[config.mk]
export PLATFORM = asap7
export DESIGN_NAME = key_debouncer
export DESIGN_NICKNAME = d
export VERILOG_FILES = /design/src/rtl/key_debouncer.sv
export SDC_FILE = /design/constraint.sdc
export NUM_CORES = 1
export LEC_CHECK = 0
export BUFFER_PORTS_ARGS = -buffer_cell BUFx2_ASAP7_75t_R
export CAP_MARGIN = 25
export CORE_MARGIN = 1.5
export CORE_UTILIZATION = 40
export CORNER = WC
export CTS_BUF_LIST = BUFx2_ASAP7_75t_R
export DETAILED_ROUTE_END_ITERATION = 10
export GPL_ROUTABILITY_DRIVEN = 0
export PLACE_DENSITY = 0.6
export SLEW_MARGIN = 40
export SYNTH_ARGS = -nofsm -noshare
export SYNTH_HDL_FRONTEND = slang
export SYNTH_SLANG_ARGS = --single-unit
[constraint.sdc]
# times in ps, capacitances in fF
create_clock -name clk -period 400 [get_ports clk]
set_input_delay 80 -clock clk [delete_from_list [all_inputs] [get_ports clk]]
set_output_delay 80 -clock clk [all_outputs]
set_load 0.5 [all_outputs]
[src/rtl/key_debouncer.sv]
// Key front-end: 2-FF synchroniser per key, a shared prescaler tick and a per-key
// integrator that only lets keys_db follow after STABLE_CNT consecutive differing ticks.
module key_debouncer #(
  parameter int NKEYS      = 12,
  parameter int TICK_DIV   = 1000,
  parameter int STABLE_CNT = 4
) (
  input  logic             clk,
  input  logic             rstn,
  input  logic [NKEYS-1:0] keys_raw,
  output logic [NKEYS-1:0] keys_db,
  output logic [NKEYS-1:0] key_press,
  output logic [NKEYS-1:0] key_release,
  output logic             any_key
);

  localparam int PW = (TICK_DIV > 1) ? $clog2(TICK_DIV) : 1;
  localparam int CW = $clog2(STABLE_CNT + 1);
  localparam logic [PW-1:0] PS_LAST  = PW'(TICK_DIV - 1);
  localparam logic [PW-1:0] PS_ONE   = PW'(1);
  localparam logic [CW-1:0] CNT_LAST = CW'(STABLE_CNT - 1);
  localparam logic [CW-1:0] CNT_ONE  = CW'(1);

  logic [NKEYS-1:0]         sync1_r;
  logic [NKEYS-1:0]         sync_r;
  logic [PW-1:0]            ps_r;
  logic                     tick_r;
  logic [NKEYS-1:0][CW-1:0] cnt_r;
  logic [NKEYS-1:0][CW-1:0] cnt_nxt_s;
  logic [NKEYS-1:0]         db_nxt_s;
  logic [NKEYS-1:0]         flip_s;

  // Two-stage synchroniser; sync_r is the only consumer view of keys_raw.
  always_ff @(posedge clk or negedge rstn) begin
    if (!rstn) begin
      sync1_r <= '0;
      sync_r  <= '0;
    end else begin
      sync1_r <= keys_raw;
      sync_r  <= sync1_r;
    end
  end

  // Prescaler: tick_r is high for the one cycle following each wrap.
  always_ff @(posedge clk or negedge rstn) begin
    if (!rstn) begin
      ps_r   <= '0;
      tick_r <= 1'b0;
    end else if (ps_r == PS_LAST) begin
      ps_r   <= '0;
      tick_r <= 1'b1;
    end else begin
      ps_r   <= ps_r + PS_ONE;
      tick_r <= 1'b0;
    end
  end

  // Integrator next state; any tick that agrees with keys_db discards the partial count.
  always_comb begin
    cnt_nxt_s = cnt_r;
    db_nxt_s  = keys_db;
    flip_s    = '0;
    for (int i = 0; i < NKEYS; i++) begin
      if (!tick_r) begin
        cnt_nxt_s[i] = cnt_r[i];
      end else if (sync_r[i] == keys_db[i]) begin
        cnt_nxt_s[i] = '0;
      end else if (cnt_r[i] == CNT_LAST) begin
        cnt_nxt_s[i] = '0;
        db_nxt_s[i]  = sync_r[i];
        flip_s[i]    = 1'b1;
      end else begin
        cnt_nxt_s[i] = cnt_r[i] + CNT_ONE;
      end
    end
  end

  // Debounced state and edge pulses are registered together so pulses mark the new level.
  always_ff @(posedge clk or negedge rstn) begin
    if (!rstn) begin
      cnt_r       <= '0;
      keys_db     <= '0;
      key_press   <= '0;
      key_release <= '0;
      any_key     <= 1'b0;
    end else begin
      cnt_r       <= cnt_nxt_s;
      keys_db     <= db_nxt_s;
      key_press   <= flip_s & sync_r;
      key_release <= flip_s & ~sync_r;
      any_key     <= |db_nxt_s;
    end
  end

endmodule

==> metrics.log, run 1 <==
[metrics] outcome: finished, final reports clean
[metrics] maximum number of pins on one net before global-route repair: 38
[metrics] sequential standard cell area: 40.9 um^2
[metrics] footprint of the multi-input gates: 19.2 um^2
[metrics] number of design rule violations left after detail routing: 0
[metrics] initial detailed-routing violation count: between 100 and 150
[metrics] hold_sp: keys_raw[7]
[metrics] data required time of the critical path: about 480 ps
[metrics] r2r endpoint: ps_r[8]
[metrics] reg-to-reg startpoint: ps_r[0]
[metrics] combinational share of power: 0.088
[metrics] filler cell count: 810
[metrics] type of element launching the critical path: flip-flop
[metrics] switching power share of the total: 0.326
[metrics] crit share post-route: 1.00
[metrics] final hold violation count: 0
[metrics] total negative slack for setup checks: 0 ps
[metrics] clock latency on the worst-skew pair: between 100 and 150 ps
[metrics] initial core utilization: 0.413
[metrics] global-route wire length before repair: roughly 1.8 mm
[metrics] Syn Std Cell Area: ~65 um^2
[metrics] maximum number of buffers from clock root to sink: 2
[metrics] count of yosys warnings during synthesis: 1
[metrics] Die Y-Extent: ~16 um
[metrics] Worst setup startpoint: ps_r[0]
[metrics] reg2reg setup slack: between 0.09 and 0.1 ps
[metrics] Reg clk slew, reported paths: approximately 70 ps
[metrics] # port buffers: 50
[metrics] largest voltage drop on the vdd net: ~0.0014 V
[metrics] WS Path Type: reg2reg
[metrics] number of sinks driven by the clock tree: around 110
[metrics] portion of total power attributed to sequential cells: 0.567
[metrics] wire length reported by the detailed router: 1.12 mm
[metrics] top-count cell post-synth: DFFASRHQNx1
[metrics] P per Cell Area: 3350 nW/um^2
[metrics] clock network fraction of total power: 0.345
[metrics] main area contributors after synthesis: DFFASRHQNx1 (63%), INVx1 (6.8%), AO21x1 (5.6%), AND3x1 (5.5%), OA21x2 (3.9%)
[metrics] share of final-layout standard cells stronger than drive strength 1: 0.290
[metrics] headroom to the max-slew limit: 0.520
[metrics] total number of H-tree levels: 3
[metrics] routed via count: ~4.3k
[metrics] internal power component: around 0.18 mW
[metrics] number of synthesized register bits: 108
[metrics] GRT Util Overall: 0.0564
[metrics] final critical-path required period: 400 ps
[metrics] Worst Hold End: sync1_r[7]
[metrics] actual slew at the worst max-slew pin: roughly 150 ps
[metrics] core area: 158 um^2
[metrics] biggest fanout along the worst timing path: 3
[metrics] # setup viols final: 0
[metrics] leakage power total: around 800 nW
[metrics] std cell rows: 46
[metrics] ys async rst share: 1.00
[metrics] number of global-route vias before repair: roughly 4.0k
[metrics] setup repair after global routing missed its margin: true
[metrics] routed via count divided by cell count: 5.95
[metrics] Layout Area Growth over Synthesis: 24.3%
[metrics] worst endpoint data arrival time: between 400 and 500 ps
[metrics] type of destination of the critical path: flip-flop
[metrics] highest clock rate: roughly 2500 MHz
[metrics] dominant synthesized flop cell: DFFASRHQNx1
[metrics] most common library cells after synthesis: DFFASRHQNx1 (108), INVx1 (101), AO21x1 (42)
[metrics] top cell type by total area after synthesis: DFFASRHQNx1
[metrics] Detailed Routing Iterations Pass 1: 3
[metrics] share of synthesized area occupied by flip-flops and latches: 0.626
[metrics] average cell area after synthesis: 0.158 um^2
[metrics] power consumption: roughly 0.27 mW
[metrics] switching power total: approximately 0.09 mW
[metrics] count of different cell masters after synthesis: 21
[metrics] class of the tightest hold or removal check: in2reg
[metrics] area fraction of the dominant cell type after synthesis: 0.626
[metrics] Wirelength per Cell: 1.53 um
[metrics] Die Footprint: ~250 um^2
[metrics] Inserted Clock Buffers: 9
[metrics] # diodes: 0
[metrics] Nets: about 650
[metrics] number of top-level pins: 51
[metrics] detailed placer's ending HPWL: 796 um
[metrics] CTS tree: built
[metrics] root cell of the clock tree: BUFx2
[metrics] overflow left after global routing: 0
[metrics] Die Width: about 16 um
[metrics] final cell utilization of the core: 0.514
[metrics] number of max-capacitance violations reported: 0
[metrics] gate count of the mapped netlist: a little over 400
[metrics] FF-to-FF path depth: 6
[metrics] final count of pins violating max slew: 0
[metrics] count of nets left with antenna violations after detail routing: 0
[metrics] WHS Path Cells: 3
[metrics] Setup Skew: roughly 13 ps
logic make-up after synthesis:
group | after synthesis | synth area share
AO/OA/AOI/OAI | 69 | 0.0992
XOR/XNOR | 14 | 0.0343
buffers and inverters | 110 | 0.0802
flip-flops | 108 | 0.626
other | 1 | 0.000668
AND/OR/NAND/NOR | 112 | 0.160
how the worst max path moves through the flow:
| stage | endpoint | slack [ps] | cells past startpoint |
|---|---|---|---|
| after floorplan | ps_r[9] | -15 | 5 |
| after global placement | any_key | 8 | 5 |
| after detailed placement | any_key | 5 | 5 |
| after CTS | ps_r[8] | 0.8 | 6 |
| after global routing | ps_r[9] | -9 | 5 |
| final | ps_r[8] | 0.09 | 6 |
critical path: stages (launching register included):
cell	delay, ps
DFFASRHQNx1	111
OR5x1	82
OR3x1	50
BUFx2	36
OR2x2	39
NAND2x1	16
AND3x1	38
placed cells by master (no fill, tap or decap), drive strengths merged:
cell type	Yosys	routed
OA21	25	25
AO22	2	2
NAND2	8	8
OR4	8	8
DFFASRHQN	108	108
AND3	41	41
OR2	10	10
NOR2	1	1
AO21	42	42
BUF	8	120
INV	102	106
TIEHI	1	108
OR5	5	5
XOR2	14	14
AND4	24	24
AND2	10	10
OR3	5	5
power by group through the flow:
stage / Combinational, mW / Sequential (mW) / Clock [mW]
finish: 0.0240 / 0.155 / 0.0940
global route: 0.0259 / 0.155 / 0.105
CTS: 0.0223 / 0.155 / 0.0978
detailed placement: 0.0191 / 0.160 / 0
global placement: 0.0189 / 0.160 / 0
floorplan: 0.0112 / 0.159 / 0
registers in the layout, summed over array words and instances, names as in the netlist:
signal	cells
keys_db	12
cnt_r	36
key_release	12
any_key	1
key_press	12
tick_r	1
ps_r	10
sync1_r	12
sync_r	12
per-layer routing:
| metal | wire [um] | vias up | share of wire | track usage |
|---|---|---|---|---|
| M7 | 0 | - | 0 | 0 |
| M6 | 0 | 0 | 0 | 0 |
| M5 | 26 | 0 | 0.023 | 0.0146 |
| M4 | 84 | 39 | 0.075 | 0.0253 |
| M3 | 571 | 203 | 0.51 | 0.117 |
| M2 | 433 | 2434 | 0.39 | 0.119 |
| M1 | - | 1661 | - | - |
timing repair:
action                                  in CTS  in global routing
cloned                                       2                  0
endpoints found under the setup margin       3                  8
setup buffers                                2                  5
pin swaps                                    3                  0
hold buffers                                25                 12
resized for setup                            0                  1
hold endpoints to repair                    46                 22
layout make-up:
type	instances	area share
Clock buffer	10	0.00897
Clock inverter	3	0.00251
Inverter	102	0.0556
Multi-Input combinational cell	195	0.236
Sequential cell	108	0.503
Tap cell	92	0.0330
Tie cell	108	0.0581
Timing Repair Buffer	110	0.101
Timing Repair inverter	1	0.000717
stage by stage:
step / hold slack, ps / instance area (um^2) / std cells / setup WS (ps)
6_report: 18.4 / 81.3 / 729 / 0.0900
5_1_grt: 1.24 / 81.3 / 729 / -9.32
4_1_cts: 3.27 / 80.1 / 712 / 0.802
3_5_place_dp: 68.3 / 77.0 / 670 / 4.83
3_3_place_gp: 67.4 / 77.0 / 670 / 7.69
2_1_floorplan: 51.8 / 70.1 / 521 / -15.3
(Power assumes the default switching activity.)
==> run 2: changes to the inputs <==
RECOVER_POWER = 100   (was default)
==> metrics.log, run 2 (same netlist as run 1, synthesis figures left out) <==
[metrics] WS Path Type: reg2reg (unchanged)
[metrics] Setup Skew: 13.1 ps (unchanged)
[metrics] placement-stage cell area: 77.0 um^2 (unchanged)
[metrics] Reg clk slew, reported paths: 70 ps (about the same)
[metrics] leakage power total: 788 nW (was 793 nW)
[metrics] clock latency on the worst-skew pair: 108 ps (about the same)
[metrics] number of design rule violations left after detail routing: 0 (unchanged)
[metrics] worst endpoint data arrival time: 480 ps (about the same)
[metrics] count of nets left with antenna violations after detail routing: 0 (unchanged)
[metrics] number of top-level pins: 51 (unchanged)
[metrics] wire length the detailed router placed on M2: 434 um (was 433 um)
[metrics] final count of pins violating max slew: 0 (unchanged)
[metrics] final critical-path required period: 400 ps (about the same)
[metrics] Inserted Clock Buffers: 9 (unchanged)
[metrics] final cell utilization of the core: 0.513 (was 0.514)
[metrics] Largest Register: cnt_r (unchanged)
[metrics] cells traversed along the worst timing path: OR5x1, OR3x1, BUFx2, OR2x2, NAND2x1, AND3x1 (unchanged)
[metrics] Die Y-Extent: 15.8 um (unchanged)
[metrics] count of buffer and inverter cells on the critical path: 1 (unchanged)
[metrics] P per Cell Area: 3350 nW/um^2 (about the same)
[metrics] global-route wire length before repair: 1.81 mm (unchanged)
[metrics] core area: 158 um^2 (unchanged)
[metrics] M3 wire len: 572 um (was 571 um)
[metrics] Worst setup startpoint: ps_r[0] (unchanged)
[metrics] class of the tightest hold or removal check: in2reg (unchanged)
[metrics] Die Footprint: 249 um^2 (unchanged)
[metrics] largest voltage drop on the vdd net: 0.00142 V (about the same)
[metrics] outcome: finished, final reports clean (unchanged)
[metrics] maximum number of pins on one net before global-route repair: 38 (unchanged)
[metrics] initial detailed-routing violation count: 123 (unchanged)
[metrics] reg2reg setup slack: 0.09 ps (about the same)
[metrics] reg-to-reg startpoint: ps_r[0] (unchanged)
[metrics] most frequent standard cell in the layout excluding fill and tap cells: BUFx2 (unchanged)
[metrics] maximum number of buffers from clock root to sink: 2 (unchanged)
[metrics] number of sinks driven by the clock tree: 108 (unchanged)
[metrics] dominant delay contributor by cell family on the critical path: simple AND/OR/NAND/NOR gates (unchanged)
[metrics] setup repair after global routing missed its margin: true (unchanged)
[metrics] Wirelength per Cell: 1.53 um (about the same)
[metrics] type of element launching the critical path: flip-flop (unchanged)
[metrics] CTS tree: built (unchanged)
[metrics] headroom to the max-slew limit: 0.169 (was 0.520)
[metrics] detailed placer's ending HPWL: 796 um (unchanged)
[metrics] DP Cell Count: 670 (unchanged)
[metrics] Nets: 649 (unchanged)
[metrics] # setup viols final: 0 (unchanged)
[metrics] post-route cell area: 81.1 um^2 (was 81.3 um^2)
[metrics] routed via count divided by cell count: 5.95 (about the same)
[metrics] routed via count: 4338 (was 4337)
[metrics] type of destination of the critical path: flip-flop (unchanged)
[metrics] path length in cells of the critical path: 6 (unchanged)
[metrics] Layout Area Growth over Synthesis: 24.0% (was 24.3%)
[metrics] std cell rows: 46 (unchanged)
[metrics] Cell Count, Final, Fillers Out: 729 (unchanged)
[metrics] GRT Util Overall: 0.0564 (unchanged)
[metrics] biggest fanout along the worst timing path: 3 (unchanged)
[metrics] r2r endpoint: ps_r[8] (unchanged)
[metrics] DR WL M4: 84 um (unchanged)
[metrics] Detailed Routing Iterations Pass 1: 3 (unchanged)
[metrics] root cell of the clock tree: BUFx2 (unchanged)
[metrics] total number of H-tree levels: 3 (unchanged)
[metrics] crit share post-route: 1.00 (about the same)
[metrics] slowest stage delay, CP: 111 ps (about the same)
[metrics] Largest register FFs: 36 (unchanged)
[metrics] actual slew at the worst max-slew pin: 266 ps (was 154 ps)
[metrics] highest clock rate: 2500 MHz (about the same)
[metrics] # port buffers: 50 (unchanged)
[metrics] cell with the largest stage delay on the worst path: DFFASRHQNx1 (unchanged)
[metrics] FF-to-FF path depth: 6 (unchanged)
[metrics] number of max-capacitance violations reported: 0 (unchanged)
[metrics] initial core utilization: 0.413 (unchanged)
[metrics] power consumption: 0.272 mW (was 0.273 mW)
[metrics] CP endpoint: ps_r[8] (unchanged)
[metrics] number of global-route vias before repair: 3958 (unchanged)
[metrics] Die Width: 15.8 um (unchanged)
[metrics] commonest cells after routing, fill and taps aside: BUFx2 (119), DFFASRHQNx1 (108), TIEHIx1 (108) (was BUFx2 (115), DFFASRHQNx1 (108), TIEHIx1 (108))
[metrics] final hold violation count: 0 (unchanged)
[metrics] overflow left after global routing: 0 (unchanged)
[metrics] data required time of the critical path: 480 ps (about the same)
[metrics] wire length reported by the detailed router: 1.12 mm (about the same)
[metrics] # diodes: 0 (unchanged)
[metrics] share of final-layout standard cells stronger than drive strength 1: 0.289 (was 0.290)
[run 2: cell types whose count changed in the layout (fill, tap and decap cells not counted)]
cell    delta
INVx2      -1
BUFx5      -1
BUFx3      -1
BUFx2      +4
INVx1      +1
BUFx4      -1
BUFx6f     -1
[run 2: layout make-up]
class                   count  area (um^2)
inverters                 102         4.52
clock buffers              10        0.729
multi-input cells         195         19.2
clock inverters             3        0.204
flip-flops and latches    108         40.9
repair buffers            110         8.09
well taps                  92         2.68
repair inverters            1       0.0437
tie cells                 108         4.72
fillers                   813         77.1
[run 2: worst min-delay path by stage]
stage	start	to	cells past startpoint
6_report	keys_raw[7]	sync1_r[7]	3
2_1_floorplan	rstn	any_key	0
5_1_grt	keys_raw[7]	sync1_r[7]	3
3_5_place_dp	sync1_r[1]	sync_r[1]	1
4_1_cts	keys_raw[3]	sync1_r[3]	3
3_3_place_gp	sync1_r[4]	sync_r[4]	1
[run 2: what timing repair did]
item | 4_1_cts | 5_1_grt
setup endpoints to repair | 3 | 8
hold buffers | 25 | 12
endpoints found under the hold margin | 46 | 22
pin swaps | 3 | 0
gates cloned | 2 | 0
setup buffers | 2 | 5
resized for setup | 0 | 1
[run 2: tightest hold or removal path: stages]
cell and delay, ps:
BUFx2 23, BUFx2 26, BUFx2 27
[run 2: stage by stage]
step                      hold slack, ps  worst slack [ps]  setup TNS [ps]
final                               18.3            0.0932               0
after global placement              67.4              7.69               0
after global routing                1.24             -9.32           -29.6
after detailed placement            68.3              4.83               0
after CTS                           3.27             0.802               0
after floorplan                     51.8             -15.3           -15.3
[run 2: power breakdown]
part | internal (mW) | switching (mW) | total (mW)
clock network | 0.0219 | 0.0721 | 0.0940
registers | 0.152 | 0.00199 | 0.155
logic | 0.00824 | 0.0148 | 0.0236
[run 2: layer usage]
layer,share of wire,global-route usage,up-vias
M2,0.39,0.119,2433
M5,0.023,0.0146,0
M7,0,0,-
M6,0,0,0
M4,0.075,0.0253,39
M3,0.51,0.117,205
M1,-,-,1661
==> run 3: changes to the inputs <==
ABC_CLOCK_PERIOD_IN_PS = 400   (was default)
CORE_UTILIZATION = 55   (was 40)
PLACE_DENSITY = 0.78   (was 0.6)
SLEW_MARGIN = default   (was 40)
==> metrics.log, run 3 (same netlist as run 1, synthesis figures left out) <==
[metrics] # port buffers: 50 (unchanged)
[metrics] # setup viols final: 1 (was 0)
[metrics] Layout Area Growth over Synthesis: 23.0% (was 24.0%)
[metrics] wire length reported by the detailed router: 1.03 mm (was 1.12 mm)
[metrics] core area: 114 um^2 (was 158 um^2)
[metrics] number of design rule violations left after detail routing: 0 (unchanged)
[metrics] Wirelength per Cell: 1.45 um (was 1.53 um)
[metrics] crit share post-route: 1.00 (about the same)
[metrics] Inserted Clock Buffers: 9 (unchanged)
[metrics] P per Cell Area: 3430 nW/um^2 (was 3350 nW/um^2)
[metrics] Worst Hold End: sync1_r[8] (was sync1_r[7])
[metrics] data required time of the critical path: 506 ps (was 480 ps)
[metrics] setup repair after global routing missed its margin: true (unchanged)
[metrics] outcome: complete, but fails checks (was finished, final reports clean)
[metrics] Cell Count, Final, Fillers Out: 710 (was 729)
[metrics] worst-case hold slack: 14.9 ps (was 18.3 ps)
[metrics] worst endpoint data arrival time: 507 ps (was 480 ps)
[metrics] Largest Register: cnt_r (unchanged)
[metrics] # diodes: 0 (unchanged)
[metrics] reg2reg setup slack: -1 ps (was 0.09 ps)
[metrics] Nets: 642 (was 649)
[metrics] type of element launching the critical path: flip-flop (unchanged)
[metrics] leakage power total: 788 nW (about the same)
[metrics] GRT Util Overall: 0.0679 (was 0.0564)
[metrics] total number of H-tree levels: 3 (unchanged)
[metrics] dominant delay contributor by cell family on the critical path: simple AND/OR/NAND/NOR gates (unchanged)
[metrics] reg-to-reg startpoint: tick_r (was ps_r[0])
[metrics] biggest fanout along the worst timing path: 11 (was 3)
[metrics] initial core utilization: 0.573 (was 0.413)
[metrics] r2r endpoint: any_key (was ps_r[8])
[metrics] final hold violation count: 0 (unchanged)
[metrics] initial detailed-routing violation count: 70 (was 123)
[metrics] placement-stage cell area: 76.8 um^2 (was 77.0 um^2)
[metrics] FF-to-FF path depth: 6 (unchanged)
[metrics] global-route wire length before repair: 1.75 mm (was 1.81 mm)
[metrics] total negative slack for setup checks: -1.34 ps (was 0 ps)
[metrics] largest voltage drop on the vdd net: 0.00252 V (was 0.00142 V)
[metrics] actual slew at the worst max-slew pin: 300 ps (was 266 ps)
[metrics] number of sinks driven by the clock tree: 108 (unchanged)
[metrics] number of top-level pins: 51 (unchanged)
[metrics] type of destination of the critical path: flip-flop (unchanged)
[metrics] WHS Path Cells: 3 (unchanged)
[metrics] final count of pins violating max slew: 0 (unchanged)
[metrics] maximum number of pins on one net before global-route repair: 48 (was 38)
[metrics] Die Y-Extent: 13.9 um (was 15.8 um)
[metrics] WS Path Type: reg2reg (unchanged)
[metrics] DP Cell Count: 657 (was 670)
[metrics] most frequent cell on the critical path: OR4x1
[metrics] root cell of the clock tree: BUFx2 (unchanged)
[metrics] failing checks: setup timing
[metrics] class of the tightest hold or removal check: in2reg (unchanged)
[metrics] routed via count divided by cell count: 5.92 (was 5.95)
[metrics] Largest register FFs: 36 (unchanged)
[metrics] Reg clk slew, reported paths: 72 ps (was 70 ps)
[metrics] CTS tree: built (unchanged)
[metrics] detailed placer's ending HPWL: 770 um (was 796 um)
[metrics] PnR worst setup slack: -1.34 ps (was 0.0932 ps)
[metrics] maximum number of buffers from clock root to sink: 2 (unchanged)
[metrics] final critical-path required period: 401 ps (was 400 ps)
[metrics] hold_sp: keys_raw[8] (was keys_raw[7])
[metrics] cell with the largest stage delay on the worst path: DFFASRHQNx1 (unchanged)
[metrics] count of buffer and inverter cells on the critical path: 2 (was 1)
[metrics] Detailed Routing Iterations Pass 1: 3 (unchanged)
[metrics] Die Width: 13.9 um (was 15.8 um)
[metrics] std cell rows: 39 (was 46)
[metrics] share of final-layout standard cells stronger than drive strength 1: 0.283 (was 0.289)
[metrics] number of global-route vias before repair: 3986 (was 3958)
[metrics] overflow left after global routing: 0 (unchanged)
[metrics] highest clock rate: 2490 MHz (was 2500 MHz)
[metrics] cells traversed along the worst timing path: BUFx6f, BUFx6f, OR4x1, OA21x2, OR4x1, OR4x1 (was OR5x1, OR3x1, BUFx2, OR2x2, NAND2x1, AND3x1)
[metrics] commonest cells after routing, fill and taps aside: BUFx2 (112), DFFASRHQNx1 (108), TIEHIx1 (108) (was BUFx2 (119), DFFASRHQNx1 (108), TIEHIx1 (108))
[metrics] headroom to the max-slew limit: 0.0634 (was 0.169)
[metrics] Die Footprint: 193 um^2 (was 249 um^2)
[metrics] count of nets left with antenna violations after detail routing: 0 (unchanged)
[metrics] routed via count: 4204 (was 4338)
[metrics] clock latency on the worst-skew pair: 107 ps (was 108 ps)
[metrics] number of max-capacitance violations reported: 0 (unchanged)
[metrics] slowest stage delay, CP: 114 ps (was 111 ps)
[metrics] most frequent standard cell in the layout excluding fill and tap cells: BUFx2 (unchanged)
[metrics] post-route cell area: 80.5 um^2 (was 81.1 um^2)
[metrics] Setup Skew: 12.0 ps (was 13.1 ps)
-- run 3: changes by cell type in the layout (fill, tap and decap cells not counted) --
| cell | previous run | this run |
|---|---|---|
| INVx3 | 0 | 1 |
| BUFx2 | 119 | 112 |
| INVx6 | 0 | 1 |
| BUFx3 | 0 | 2 |
| INVx2 | 3 | 2 |
| INVx4 | 2 | 0 |
| BUFx6f | 1 | 2 |
-- run 3: worst max path at each step --
stage	from	end	slack, ps	depth (start not counted)
2_1_floorplan	ps_r[1]	ps_r[9]	-15	5
3_3_place_gp	tick_r	any_key	10	6
3_5_place_dp	tick_r	any_key	6	6
4_1_cts	tick_r	any_key	0.9	6
5_1_grt	tick_r	any_key	-6	6
6_report	tick_r	any_key	-1	6
-- run 3: worst reg2reg max path: stages, from the launching register on --
cell and delay [ps]:
DFFASRHQNx1 114, BUFx6f 45, BUFx6f 38, OR4x1 58
OA21x2 31, OR4x1 61, OR4x1 53
-- run 3: through the flow --
stage / worst slack (ps) / power (mW) / utilization
3_3_place_gp: 9.86 / 0.179 / 0.672
6_report: -1.34 / 0.276 / 0.704
4_1_cts: 0.945 / 0.277 / 0.699
2_1_floorplan: -15.3 / 0.171 / -
3_5_place_dp: 5.83 / 0.179 / 0.672
5_1_grt: -6.49 / 0.287 / 0.704
-- run 3: per-layer routing --
metal,track usage,share of wire,wire (um)
M2,0.135,0.34,346
M3,0.148,0.53,544
M4,0.0331,0.11,111
M5,0.0159,0.026,27
M6,0,0,0
M7,0,0,0
-- run 3: timing repair --
action,4_1_cts,5_1_grt
gates resized for setup,1,2
hold buffers,25,5
setup buffers,3,5
endpoints found under the hold margin,55,5
setup endpoints to repair,1,6
pin swaps,0,2
-- run 3: final cells by class --
type / count / area [um^2]
clock buffer: 12 / 0.875
clock inverter: 3 / 0.190
fill: 562 / 33.8
inverter: 102 / 4.53
multi-input combinational: 195 / 19.2
sequential: 108 / 40.9
tap: 78 / 2.27
tie: 108 / 4.72
timing repair buffer: 104 / 7.76
-- run 3: power by group --
part | total [mW] | switching (mW) | internal [mW] | leakage, nW
logic | 0.0228 | 0.0145 | 0.00768 | 560
clock network | 0.0985 | 0.0730 | 0.0254 | 13.8
registers | 0.155 | 0.00199 | 0.152 | 214
